[config.mk]
export PLATFORM = ihp-sg13g2
export DESIGN_NAME = ctl_seq
export DESIGN_NICKNAME = d
export VERILOG_FILES = /design/src/rtl/ctl_seq.sv
export SDC_FILE = /design/constraint.sdc
export NUM_CORES = 1
export LEC_CHECK = 0
export BUFFER_PORTS_ARGS = -buffer_cell sg13g2_buf_1
export CAP_MARGIN = 20
export CORE_AREA = 18 18 81 84
export CTS_BUF_LIST = sg13g2_buf_4
export CTS_CLUSTER_DIAMETER = 200
export DETAILED_ROUTE_END_ITERATION = 7
export DIE_AREA = 0 0 99 102
export GPL_TIMING_DRIVEN = 0
export PLACE_DENSITY = 0.77
export SLEW_MARGIN = 0
export SYNTH_ARGS = -nofsm -noshare
export SYNTH_HDL_FRONTEND = slang
export SYNTH_SLANG_ARGS = --single-unit
[constraint.sdc]
create_clock -name eboxClk -period 0.87 [get_ports eboxClk]
set_input_delay 0.174 -clock eboxClk [delete_from_list [all_inputs] [get_ports eboxClk]]
set_output_delay 0.174 -clock eboxClk [all_outputs]
set_load 0.05 [all_outputs]
[src/rtl/ctl_seq.sv]
// ctl_seq: registered EBOX CTL decode with PI-cycle flag-save sequencer
module ctl_seq #(
    parameter int WIDTH    = 36,
    parameter int LSEG     = 9,
    parameter int LCLR     = 12,
    parameter int SELW     = 3,
    parameter int SAVE_CYC = 2
) (
    input  logic            eboxClk,
    input  logic            eboxResetN,
    input  logic            cramValid,
    input  logic [SELW-1:0] cramARL,
    input  logic [SELW-1:0] cramARR,
    input  logic [SELW-1:0] cramARX,
    input  logic [2:0]      cramARclr,
    input  logic            cramADcarry,
    input  logic            specXCRY_AR0,
    input  logic            specGenCarry18,
    input  logic            specInhCarry18,
    input  logic            specADlong,
    input  logic            EDP_AR0,
    input  logic            PCplus1inh,
    output logic [2:0]      CTL_ARload,
    output logic [2:0]      CTL_ARclr,
    output logic [SELW-1:0] CTL_ARL_SEL,
    output logic [SELW-1:0] CTL_ARR_SEL,
    output logic [SELW-1:0] CTL_ARX_SEL,
    output logic            CTL_ARX_LOAD,
    output logic            CTL_ADcarry36,
    output logic            CTL_ADXcarry36,
    output logic            CTL_ADlong,
    output logic            CTL_inhibitCarry18,
    output logic            CTL_SPEC_genCarry18,
    output logic            CTL_saveBusy,
    output logic            CTL_saveDone
);
    if (WIDTH < 8 || WIDTH % 2 != 0 || LSEG >= WIDTH / 2 || LCLR >= WIDTH / 2 || SAVE_CYC < 1) begin : g_bad_params
        $error("ctl_seq: illegal WIDTH/LSEG/LCLR/SAVE_CYC");
    end

    localparam int CW = $clog2(SAVE_CYC + 1);

    typedef enum logic [1:0] {IDLE, SAVE, DONE} state_t;

    state_t        state, state_n;
    logic [CW-1:0] cnt, cnt_n;
    logic          pi_save, go;
    logic [2:0]    load_n;
    logic          adx_n;

    // next state, save counter, and load/ADX values with clear-wins and save suppression
    always_comb begin
        pi_save = PCplus1inh & specXCRY_AR0;
        go      = cramValid & pi_save;
        state_n = state;
        cnt_n   = cnt;
        case (state)
            IDLE: begin
                state_n = go ? SAVE : IDLE;
                cnt_n   = go ? CW'(SAVE_CYC - 1) : cnt;
            end
            SAVE: begin
                state_n = (cnt == '0) ? DONE : SAVE;
                cnt_n   = (cnt == '0) ? cnt : cnt - CW'(1);
            end
            DONE: begin
                state_n = go ? SAVE : IDLE;
                cnt_n   = go ? CW'(SAVE_CYC - 1) : cnt;
            end
            default: state_n = IDLE;
        endcase
        load_n = (cramValid && state_n != SAVE) ? ({|cramARL, |cramARL, |cramARR} & ~cramARclr) : 3'b000;
        adx_n  = cramValid & ~pi_save & (state_n != SAVE) & ((EDP_AR0 & specXCRY_AR0) ^ cramADcarry);
    end

    // register FSM state and every output one cycle after the microword
    always_ff @(posedge eboxClk) begin
        if (!eboxResetN) begin
            state               <= IDLE;
            cnt                 <= '0;
            CTL_ARload          <= '0;
            CTL_ARclr           <= '0;
            CTL_ARL_SEL         <= '0;
            CTL_ARR_SEL         <= '0;
            CTL_ARX_SEL         <= '0;
            CTL_ARX_LOAD        <= 1'b0;
            CTL_ADcarry36       <= 1'b0;
            CTL_ADXcarry36      <= 1'b0;
            CTL_ADlong          <= 1'b0;
            CTL_inhibitCarry18  <= 1'b0;
            CTL_SPEC_genCarry18 <= 1'b0;
            CTL_saveBusy        <= 1'b0;
            CTL_saveDone        <= 1'b0;
        end else begin
            state               <= state_n;
            cnt                 <= cnt_n;
            CTL_ARload          <= load_n;
            CTL_ARclr           <= cramValid ? cramARclr : 3'b000;
            CTL_ARL_SEL         <= cramValid ? cramARL : CTL_ARL_SEL;
            CTL_ARR_SEL         <= cramValid ? cramARR : CTL_ARR_SEL;
            CTL_ARX_SEL         <= cramValid ? cramARX : CTL_ARX_SEL;
            CTL_ARX_LOAD        <= cramValid & |cramARX;
            CTL_ADcarry36       <= cramValid & cramADcarry;
            CTL_ADXcarry36      <= adx_n;
            CTL_ADlong          <= cramValid & specADlong;
            CTL_inhibitCarry18  <= cramValid & specInhCarry18 & ~specADlong;
            CTL_SPEC_genCarry18 <= cramValid & specGenCarry18 & ~specInhCarry18;
            CTL_saveBusy        <= state_n == SAVE;
            CTL_saveDone        <= state_n == DONE;
        end
    end
endmodule

# ---- Word level (Yosys, flattened, before mapping)
# Index checks and enable logic that the tools add are counted.
dict set report classes {
  bitwise 19
  mux 6
  n_addsub 1
  n_eq_ne 7
  reduce_logical 11
}
# operator count
set op_table {}
lappend op_table {{$and 1x1->1} 13}
lappend op_table {{$reduce_or 3->1} 3}
lappend op_table {{$pmux 2 s2} 2}
lappend op_table {{$mux 2} 3}
lappend op_table {{$eq 2x1->1 const B} 2}
lappend op_table {{$eq 2x2->1 const B} 2}
lappend op_table {{$logic_not 2->1} 2}
lappend op_table {{$ne 2x1->1 const B} 2}
lappend op_table {{$reduce_and 2->1} 2}
lappend op_table {{$and 3x3->3} 1}
lappend op_table {{$not 1->1} 3}
lappend op_table {{$not 3->3} 1}
lappend op_table {{$reduce_and 3->1} 1}
lappend op_table {{$ne 2x2->1 const B} 1}
lappend op_table {{$reduce_bool 2->1} 1}
lappend op_table {{$reduce_or 2->1} 1}
lappend op_table {{$sub 2x1->2 const B} 1}
lappend op_table {{$logic_and 1x1->1} 1}
lappend op_table {{$mux 1} 1}
lappend op_table {{$xor 1x1->1} 1}
dict set report word_totals {
  elab_cells 59
  ff_bits 27
  inputBits 22
}

# ---- Logic depth before layout (Yosys ltp)
# Gate-level depths: netlist (run 1).
dict set report depth {
  word_depth 7
  mapped_depth 4
}

# ---- Worst setup path after synthesis (run 1)
# Ideal clock, no wire load.
dict set report synth_path {
  path_kind {reg2reg}
  start {reg CTL_saveBusy (netlist name)}
  end {reg CTL_ARload[1]}
  required_time_ps 752
  t_arrival_ps 730
  setup_slack_ps 22
  path_stages_with_launch 4
  setup_ps 118
  n_path_buf 0
  synth_period_minus_slack_ps 848
  cell_sequence {dfrbpq_1 -> nor2b_2 -> a22oi_1 -> and3_1}
}
# element line
set synth_lines {}
lappend synth_lines {{end signal: assignment} 97} ;# CTL_ARload <= load_n;
lappend synth_lines {{end: declaration} 23} ;# output logic [2:0] CTL_ARload,

# ---- Worst setup path in the final report (run 1)
dict set report layout_path {
  start {reg CTL_saveDone}
  end {out CTL_saveDone}
}
# element line
set layout_lines {}
lappend layout_lines {{start: declaration} 35} ;# output logic CTL_saveDone
lappend layout_lines {{start signal: assignment} 93} ;# CTL_saveDone <= 1'b0;
lappend layout_lines {{start signal: assignment} 109} ;# CTL_saveDone <= state_n == DONE;
# No word-level cell between the ends.

==> parameters.txt, run 1 <==
Parameter                              Value

Status
  Status ... complete, no violations

Timing
  Hold Vio Cnt, Final ... 0
  Worst clock skew on the final layout ... 1.92 ps
  Final Hold Slack ... 124 ps
  Fraction of the cycle the final worst path needs ... 92.3%
  F_max ... 1.25 GHz
  Rel. slew slack ... 90.9%
  Unrepaired setup endpoints after global routing ... false
  Setup ws final ... 67.2 ps
  # setup viols final ... 0
  Pins over their fanout limit ... 0
  Slew at the pin closest to its max-slew limit ... 228 ps
  Time the worst path needs with I/O delays and setup ... 803 ps
  Max Slew Vio Count ... 0

Synth
  Seq/Total Area, Yosys ... 66.4%
  Distinct cell type count after synthesis ... 20
  Number of instances in the synthesized netlist ... 96
  Avg Synthesized Cell Area ... 19.2 um^2
  Top cells by area, synth ... dfrbpq_1, a21oi_1, nand2b_1
  Post-synth top area share ... 66.4%
  Flops & latches, synth ... 25
  Post-synthesis instance area ... 1840 um^2
  Synth area leader ... dfrbpq_1
  Number of warnings issued by yosys ... 1

Min path
  End of the worst hold path ... CTL_ARclr[1]
  Number of cells traversed by the worst hold path ... 3
  Hold Startpoint ... cramARclr[1]
  Class of the worst hold path ... input port to flop

Placement
  Routability Congestion ... 0.549
  Worst slack after detailed placement ... -211 ps
  Number of input and output port buffers inserted ... 44
  Dpl hpwl ... 3020 um
  Number of cells in the design after placement ... 167

Finish
  Share of post-route cells with drive strength above 1 ... 6.78%
  Final net count ... 198
  Ant. Diodes ... 0
  Most used cells in the layout excluding fill and tap cells ... buf_1, dfrbpq_1, tiehi
  Post-Layout Cell Count ... 177
  Most common cell after layout, fill and taps aside ... buf_1
  Area growth from synthesis to layout ... 33.9%

Floorplanning
  Starting density of the core ... 46.0%
  Core ar. ... 4010 um^2
  FP Rows ... 17
  Full die area ... 10,100 um^2
  Number of placed I/O pins ... 45
  Height of the chip ... 102 um
  Horiz. Die Dim ... 99 um
  Tapcells ... 0

Critical path
  Critical Path AT ... 630 ps
  Slowest-stage cell, CP ... buf_1
  Worst path cell trace ... buf_1
  Sum of buffers and inverters on the critical path ... 1
  Family with the most delay on the worst path ... buffers and inverters
  Worst EP required ... 700 ps
  Reg-to-reg endpoint ... CTL_ARload[1]
  Source of the worst register-to-register timing path ... cnt[0]
  Setup Crit Path Kind ... flop to primary output
  R2R depth ... 4
  Setup slack, reg-to-reg ... 90 ps
  Critical path peak fanout ... 3
  CP Launch Type ... flop
  CP endpoint kind ... primary output
  Maximum single-stage delay on the critical path ... 220 ps

CTS
  Maximum clock insertion buffer count ... 2
  CTS tree ... done
  Skew-Pair Late Insertion Delay ... 200 ps
  CTS Sinks ... 25
  Cts bufs inserted ... 5
  Clk root buf ... buf_4
  Clock slew seen by the registers of the worst setup and hold paths ... 50 ps
  H-tree depth reported by CTS ... 2

Power
  VDD IR max ... 0.00414 V
  Sw frac ... 17.9%
  Net switching power ... 0.000411 W
  Internal ... 0.00189 W
  Proportion of power drawn by the clock network ... 20.6%
  PwrDens ... 932 nW/um^2
  Post-layout total power ... 0.00230 W
  Sequential fraction of design power ... 70.1%
  Comb power frac ... 9.3%
  Leakage power of the design ... 107 nW

Drt
  Routed WL per cell ... 20.7 um
  Initial DRC count ... 30
  Iteration count of the initial detailed-routing pass ... 4
  Remaining antenna violation count after routing ... 0
  Total wirelength of the detailed-routed design ... 3660 um
  Via-per-instance ratio ... 4.59
  DRC errors left ... 0
  Detailed-route via count ... 812

GRT
  Gr ovfl total ... 0
  Pin count of the biggest net entering global routing ... 9
  Antenna violations before repair ... 0
  Number of global-route vias before repair ... 836
  Overall routing resource usage ... 5.34%
  Global-route wire length before repair ... 5520 um

Job
  Maxcap violations ... 0
area by class of cell:
type,instances,area [um^2]
fillers,213,1540
clock inverters,3,16.3
flip-flops and latches,25,1220
multi-input cells,62,559
clock buffers,5,72.6
inverters,5,27.2
plain buffers,3,25.4
tie cells,25,181
repair buffers,49,361
cells in the mapped netlist:
cell	count
nor2_1	6
nand2b_1	10
a22oi_1	1
dfrbpq_1	25
nor3_1	6
and2_2	1
buf_1	1
or2_1	1
nand2_1	12
nand3_1	1
o21ai_1	2
tiehi	1
inv_1	5
nor2b_2	1
and3_1	3
buf_2	2
nor2b_1	1
a221oi_1	2
and2_1	5
a21oi_1	10
metal layers:
metal	vias up	global-route usage, %	routed length [um]
Metal5	-	0	0
Metal4	0	0	43
Metal3	13	8.32	1640
Metal2	328	13.5	1980
Metal1	471	-	-
what timing repair did:
item | in CTS | in global routing
pin swaps | 0 | 1
setup buffers | 0 | 2
hold buffers | 0 | 0
endpoints found under the setup margin | 1 | 8
gates resized for setup | 1 | 1
power by group through the flow:
stage / Combinational (W) / Clock (W) / Sequential [W]
2_1_floorplan: 0.0000672 / 0 / 0.00171
5_1_grt: 0.000235 / 0.000548 / 0.00161
3_5_place_dp: 0.000211 / 0 / 0.00163
6_report: 0.000213 / 0.000474 / 0.00161
4_1_cts: 0.000212 / 0.000492 / 0.00161
3_3_place_gp: 0.000203 / 0 / 0.00163
worst max path at each step:
| stage | start | slack, ps | endpoint | cells past startpoint |
|---|---|---|---|---|
| global placement | eboxResetN | -10 | CTL_ARload[1] | 4 |
| CTS | cnt[0] | 50 | CTL_ARload[2] | 3 |
| detailed placement | cramValid | -210 | CTL_ARL_SEL[0] | 7 |
| global route | cnt[0] | 30 | CTL_ARload[2] | 4 |
| floorplan | CTL_saveBusy | 20 | CTL_ARload[1] | 3 |
| finish | CTL_saveDone | 70 | CTL_saveDone | 1 |
logic make-up (layout without fill, tap and decap cells):
| logic type | count (synthesis) | count (layout) | synth area share (%) |
|---|---|---|---|
| AOI/OAI and AO/OA | 15 | 15 | 8.07 |
| and+or+nand+nor | 47 | 47 | 22.2 |
| other | 1 | 25 | 0.394 |
| DFF | 25 | 25 | 66.4 |
| buffers and inverters | 8 | 65 | 2.85 |
stage by stage:
step	util [%]	TNS, ps	cell area, um^2
2_1_floorplan	-	0	2020
3_3_place_gp	58.3	-21.2	2340
3_5_place_dp	58.8	-1480	2360
4_1_cts	61.1	0	2450
5_1_grt	61.5	0	2470
6_report	61.5	0	2470
sequential cells by signal, indices dropped and copies added, names as in the netlist:
| signal | count |
|---|---|
| CTL_ARL_SEL | 3 |
| CTL_ARR_SEL | 3 |
| CTL_ARX_SEL | 3 |
| CTL_ARclr | 3 |
| CTL_ARload | 3 |
| cnt | 2 |
| CTL_ADXcarry36 | 1 |
| CTL_ADcarry36 | 1 |
| CTL_ADlong | 1 |
| CTL_ARX_LOAD | 1 |
| CTL_SPEC_genCarry18 | 1 |
| CTL_inhibitCarry18 | 1 |
| CTL_saveBusy | 1 |
| CTL_saveDone | 1 |
No activity file was read; power rests on OpenSTA's default activity.
==> run 2: changes to the inputs <==
--- a/config.mk
+++ b/config.mk
@@ -5,7 +5,7 @@
 export SDC_FILE = /design/constraint.sdc
 export NUM_CORES = 1
 export LEC_CHECK = 0
-export BUFFER_PORTS_ARGS = -buffer_cell sg13g2_buf_1
+export BUFFER_PORTS_ARGS = -buffer_cell sg13g2_buf_2
 export CAP_MARGIN = 20
 export CORE_AREA = 18 18 81 84
 export CTS_BUF_LIST = sg13g2_buf_4
==> run 2 against run 1 <==
Compared with the run above: sequential power is essentially flat; register-to-register slack is essentially flat; worst hold slack lost 19 ps; first-iteration DRC count grew 80%; critical path type is now flop to flop; critical endpoint is now CTL_ARload[1]; highest routed layer unchanged.
==> parameters.txt, run 2 (synthesis results as in run 1) <==
Parameter                              Value

Status
  Status ... complete, no violations (unchanged)

Drt
  Routed WL per cell ... 21.6 um (was 20.7 um)
  Via-per-instance ratio ... 4.76 (was 4.59)
  Initial DRC count ... 54 (was 30)
  Iteration count of the initial detailed-routing pass ... 4 (unchanged)
  Remaining antenna violation count after routing ... 0 (unchanged)
  DRC errors left ... 0 (unchanged)
  Detailed-route via count ... 838 (was 812)
  Total wirelength of the detailed-routed design ... 3810 um (was 3660 um)

Finish
  Final net count ... 197 (was 198)
  Filler Cell Count ... 218 (was 213)
  Most used cells in the layout excluding fill and tap cells ... buf_2, dfrbpq_1, tiehi (was buf_1, dfrbpq_1, tiehi)
  Area growth from synthesis to layout ... 37.7% (was 33.9%)
  Share of post-route cells with drive strength above 1 ... 31.3% (was 6.78%)
  Post-Layout Cell Count ... 176 (was 177)
  Most common cell after layout, fill and taps aside ... buf_2 (was buf_1)
  Ant. Diodes ... 0 (unchanged)

Timing
  F_max ... 1.27 GHz (was 1.25 GHz)
  Fraction of the cycle the final worst path needs ... 90.8% (was 92.3%)
  # setup viols final ... 0 (unchanged)
  Pins over their fanout limit ... 0 (unchanged)
  Worst clock skew on the final layout ... 3.07 ps (was 1.92 ps)
  Hold Vio Cnt, Final ... 0 (unchanged)
  Slew at the pin closest to its max-slew limit ... 212 ps (was 228 ps)
  Max Slew Vio Count ... 0 (unchanged)
  Time the worst path needs with I/O delays and setup ... 790 ps (was 803 ps)
  Unrepaired setup endpoints after global routing ... false (unchanged)
  Rel. slew slack ... 91.5% (was 90.9%)

Critical path
  Sum of buffers and inverters on the critical path ... 0 (was 1)
  Maximum single-stage delay on the critical path ... 190 ps (was 220 ps)
  Family with the most delay on the worst path ... simple AND/OR/NAND/NOR gates (was buffers and inverters)
  CP endpoint kind ... flop (was primary output)
  Critical Path AT ... 870 ps (was 630 ps)
  Reg-to-reg endpoint ... CTL_ARload[1] (unchanged)
  Startpoint of the most critical setup path ... cnt[0] (was CTL_saveDone)
  Critical path peak fanout ... 5 (was 3)
  Setup slack, reg-to-reg ... 80 ps (was 90 ps)
  Worst EP required ... 950 ps (was 700 ps)
  R2R depth ... 3 (was 4)
  Slowest-stage cell, CP ... dfrbpq_1 (was buf_1)
  Source of the worst register-to-register timing path ... cnt[0] (unchanged)
  Setup Crit Path Kind ... flop to flop (was flop to primary output)
  Worst path cell trace ... or2_1, a22oi_1, and3_1 (was buf_1)
  WP depth ... 3 (was 1)
  Endpoint of the worst setup timing path ... CTL_ARload[1] (was CTL_saveDone)
  CP Launch Type ... flop (unchanged)

Floorplanning
  Number of placed I/O pins ... 45 (unchanged)
  Tapcells ... 0 (unchanged)
  Height of the chip ... 102 um (unchanged)
  Horiz. Die Dim ... 99 um (unchanged)
  Starting density of the core ... 46.0% (unchanged)
  FP Rows ... 17 (unchanged)
  Core ar. ... 4010 um^2 (unchanged)
  Full die area ... 10,100 um^2 (unchanged)

Power
  Internal ... 0.00191 W (was 0.00189 W)
  VDD IR max ... 0.00859 V (was 0.00414 V)
  PwrDens ... 914 nW/um^2 (was 932 nW/um^2)
  Post-layout total power ... 0.00232 W (was 0.00230 W)
  Net switching power ... 0.000413 W (was 0.000411 W)
  Sequential fraction of design power ... 69.6% (was 70.1%)
  Comb power frac ... 10.1% (was 9.3%)
  Sw frac ... 17.8% (was 17.9%)
  Leakage power of the design ... 103 nW (was 107 nW)
  Proportion of power drawn by the clock network ... 20.3% (was 20.6%)

GRT
  Pin count of the biggest net entering global routing ... 9 (unchanged)
  Number of global-route vias before repair ... 898 (was 836)
  Gr ovfl total ... 0 (unchanged)
  Antenna violations before repair ... 0 (unchanged)
  Overall routing resource usage ... 5.59% (was 5.34%)
  Global-route wire length before repair ... 5930 um (was 5520 um)

CTS
  Clk root buf ... buf_4 (unchanged)
  CTS tree ... done (unchanged)
  Cts bufs inserted ... 5 (unchanged)
  H-tree depth reported by CTS ... 2 (unchanged)
  Clock slew seen by the registers of the worst setup and hold paths ... 50 ps (about the same)
  Skew-Pair Late Insertion Delay ... 190 ps (was 200 ps)
  Maximum clock insertion buffer count ... 2 (unchanged)
  CTS Sinks ... 25 (unchanged)
  Count of hold-fix buffers inserted at cts ... 0 (unchanged)

Placement
  Number of input and output port buffers inserted ... 44 (unchanged)
  Routability Congestion ... 0.548 (was 0.549)
  Number of cells in the design after placement ... 167 (unchanged)
  Dpl hpwl ... 3110 um (was 3020 um)

Min path
  Number of cells traversed by the worst hold path ... 2 (was 3)
  Class of the worst hold path ... input port to flop (unchanged)

Job
  Maxcap violations ... 0 (unchanged)
[run 2: changes by cell type in the layout (fill, tap and decap cells not counted), sizes merged]
| cell | previous run | this run |
|---|---|---|
| buf | 57 | 56 |
[run 2: worst min path at each step]
stage / start / slack (ps) / end
global route: specADlong / 100 / CTL_inhibitCarry18
global placement: cnt[1] / 260 / cnt[1]
finish: specADlong / 100 / CTL_inhibitCarry18
CTS: specADlong / 100 / CTL_inhibitCarry18
floorplan: specADlong / 230 / CTL_inhibitCarry18
detailed placement: cnt[1] / 280 / cnt[1]
[run 2: timing repair]
| action | in CTS | in global routing |
|---|---|---|
| resized for setup | 0 | 2 |
| setup buffers | 0 | 1 |
| endpoints found under the setup margin | 0 | 9 |
[run 2: final cells by class]
cell class	count	area, um^2	area share, %
Buffer	3	25.4	1.00
Clock buffer	5	72.6	2.86
Clock inverter	3	16.3	0.643
Inverter	5	27.2	1.07
Multi-Input combinational cell	62	559	22.0
Sequential cell	25	1220	48.2
Tie cell	25	181	7.15
Timing Repair Buffer	48	432	17.0
[run 2: power groups by stage]
stage / logic [W] / registers, W / clock network (W)
final: 0.000234 / 0.00161 / 0.000472
after global routing: 0.000254 / 0.00161 / 0.000544
after CTS: 0.000231 / 0.00161 / 0.000488
after detailed placement: 0.000230 / 0.00164 / 0
after global placement: 0.000222 / 0.00163 / 0
after floorplan: 0.0000672 / 0.00171 / 0
[run 2: stage by stage]
step	setup WS (ps)	util [%]	area, um^2	hold slack (ps)	TNS, ps
2_1_floorplan	22.0	-	2020	233	0
3_3_place_gp	37.7	60.3	2420	261	0
3_5_place_dp	-185	60.8	2440	279	-1180
4_1_cts	13.7	63.0	2530	100	0
5_1_grt	9.41	63.3	2540	104	0
6_report	80.0	63.3	2540	105	0
[run 2: routing by layer]
metal	GRT usage [%]	vias up	wire (um)	share of wire [%]
Metal5	0	-	0	0
Metal4	0	0	41	1.1
Metal3	8.47	13	1640	43
Metal1	-	468	-	-
Metal2	14.5	357	2130	56
==> run 3: changes to the inputs <==
==> constraint.sdc (replaced) <==
create_clock -name eboxClk -period 0.8 [get_ports eboxClk]
set_input_delay 0.16 -clock eboxClk [delete_from_list [all_inputs] [get_ports eboxClk]]
set_output_delay 0.16 -clock eboxClk [all_outputs]
set_load 0.05 [all_outputs]
==> run 3 against run 2 <==
Compared with the run above: die area did not move; total power rose by 9.0%; via count rose by 0.72%; global-route usage rose by 0.14 points; maximum frequency rose by 4.7%; sequential share of layout area fell by 0.40 points; clock skew fell by 1.3 ps; non-clock buffer count rose by 3; largest cell class unchanged; highest routed layer unchanged.
==> parameters.txt, run 3 (synthesis results as in run 1) <==
Parameter                              Value

Status
  Status ... complete, no violations (unchanged)

Floorplanning
  Core ar. ... 4010 um^2 (unchanged)
  Number of placed I/O pins ... 45 (unchanged)
  Starting density of the core ... 46.0% (unchanged)
  Full die area ... 10,100 um^2 (unchanged)
  Height of the chip ... 102 um (unchanged)
  Horiz. Die Dim ... 99 um (unchanged)
  FP Rows ... 17 (unchanged)
  Tapcells ... 0 (unchanged)

Job
  Maxcap violations ... 0 (unchanged)

Drt
  Via-per-instance ratio ... 4.72 (was 4.76)
  Detailed-route via count ... 844 (was 838)
  Initial DRC count ... 48 (was 54)
  Length of routed wiring on Metal2 ... 2170 um (was 2130 um)
  Remaining antenna violation count after routing ... 0 (unchanged)
  Metal4 layer wire length in the routed design ... 45 um (was 41 um)
  Iteration count of the initial detailed-routing pass ... 4 (unchanged)
  Total wirelength of the detailed-routed design ... 3790 um (was 3810 um)
  DRC errors left ... 0 (unchanged)
  Total length of routed Metal3 wires ... 1570 um (was 1640 um)
  Routed WL per cell ... 21.2 um (was 21.6 um)

Timing
  # setup viols final ... 0 (unchanged)
  Hold Vio Cnt, Final ... 0 (unchanged)
  Rel. slew slack ... 91.7% (was 91.5%)
  Unrepaired setup endpoints after global routing ... false (unchanged)
  Fraction of the cycle the final worst path needs ... 94.3% (was 90.8%)
  Slew at the pin closest to its max-slew limit ... 209 ps (was 212 ps)
  Max Slew Vio Count ... 0 (unchanged)
  Time the worst path needs with I/O delays and setup ... 754 ps (was 790 ps)
  Pins over their fanout limit ... 0 (unchanged)
  F_max ... 1.33 GHz (was 1.27 GHz)
  Worst clock skew on the final layout ... 1.78 ps (was 3.07 ps)

Finish
  Most common cell after layout, fill and taps aside ... buf_2 (unchanged)
  Final net count ... 200 (was 197)
  Final instance area ... 2570 um^2 (was 2540 um^2)
  Most used cells in the layout excluding fill and tap cells ... buf_2, tiehi, dfrbpq_1 (was buf_2, dfrbpq_1, tiehi)
  Post-Layout Cell Count ... 179 (was 176)
  Area of the multi-input gates ... 559 um^2 (unchanged)
  Share of post-route cells with drive strength above 1 ... 33.0% (was 31.3%)
  Ant. Diodes ... 0 (unchanged)
  Filler Cell Count ... 217 (was 218)
  Area growth from synthesis to layout ... 39.3% (was 37.7%)
  Area of all sequential standard cells ... 1230 um^2 (was 1220 um^2)

Placement
  Placed cell areas ... 2440 um^2 (about the same)
  Number of input and output port buffers inserted ... 44 (unchanged)
  Number of cells in the design after placement ... 167 (unchanged)
  Routability Congestion ... 0.528 (was 0.548)
  Dpl hpwl ... 3130 um (was 3110 um)

CTS
  Skew-Pair Late Insertion Delay ... 190 ps (about the same)
  Clk root buf ... buf_4 (unchanged)
  Count of hold-fix buffers inserted at cts ... 0 (unchanged)
  Clock slew seen by the registers of the worst setup and hold paths ... 50 ps (about the same)
  Cts bufs inserted ... 5 (unchanged)
  CTS Sinks ... 25 (unchanged)
  Maximum clock insertion buffer count ... 2 (unchanged)
  H-tree depth reported by CTS ... 2 (unchanged)
  CTS tree ... done (unchanged)

Critical path
  CP endpoint kind ... flop (unchanged)
  Critical path peak fanout ... 3 (was 5)
  Critical Path AT ... 840 ps (was 870 ps)
  Worst EP required ... 880 ps (was 950 ps)
  Setup Crit Path Kind ... flop to flop (unchanged)
  CP Launch Type ... flop (unchanged)

Min path
  Class of the worst hold path ... input port to flop (unchanged)

GRT
  Pin count of the biggest net entering global routing ... 9 (unchanged)
  Antenna violations before repair ... 0 (unchanged)
  Gr ovfl total ... 0 (unchanged)
  Global-route wire length before repair ... 5970 um (was 5930 um)
  Overall routing resource usage ... 5.73% (was 5.59%)
  Number of global-route vias before repair ... 875 (was 898)

Power
  PwrDens ... 986 nW/um^2 (was 914 nW/um^2)
  VDD IR max ... 0.00900 V (was 0.00859 V)
  Leakage power of the design ... 101 nW (was 103 nW)
## run 3: stage by stage
step           setup slack [ps]  utilization, %  TNS, ps  total power (W)  hold slack [ps]
2_1_floorplan              37.1               -        0          0.00193              219
6_report                   45.7            64.0        0          0.00253             86.8
3_3_place_gp              -16.5            60.4    -36.0          0.00202              261
3_5_place_dp               -219            60.9    -1560          0.00203              266
4_1_cts                    43.2            63.6        0          0.00254             79.9
5_1_grt                   0.836            64.0        0          0.00263             73.0
## run 3: power breakdown
part / internal (W) / switching (W)
Clock: 0.000242 / 0.000274
Combinational: 0.0000920 / 0.000165
Sequential: 0.00174 / 0.0000128
## run 3: layout make-up
cell class / count / share of cell area (%)
plain buffers: 3 / 0.989
repair buffers: 51 / 17.8
clock inverters: 3 / 0.636
multi-input cells: 62 / 21.8
clock buffers: 5 / 2.83
inverters: 5 / 1.06
flip-flops and latches: 25 / 47.8
tie cells: 25 / 7.07
## run 3: timing repair
action,in CTS,in global routing
pin swaps,1,2
gates resized for setup,1,2
setup buffers,2,2
setup endpoints to repair,7,8
## run 3: path summary, 6_finish.rpt
path / start / slack [ps] / endpoint / cells after the start
worst max-delay path: cnt[1] / 50 / CTL_ARload[1] / 4
worst max register to register: cnt[1] / 50 / CTL_ARload[1] / 4
worst min register to register: cnt[1] / 280 / cnt[1] / 2
worst min-delay path: specADlong / 90 / CTL_inhibitCarry18 / 2
## run 3: routing by layer
layer | part of all wire, % | global-route usage (%)
Metal2 | 57 | 15.2
Metal3 | 42 | 8.36
Metal4 | 1.2 | 0
Metal5 | 0 | 0
## run 3: worst max-delay path, stage by stage, from the launching register on
cell and delay (ps):
dfrbpq_1 180, or2_1 130, a22oi_1 110, buf_2 110, and3_1 110
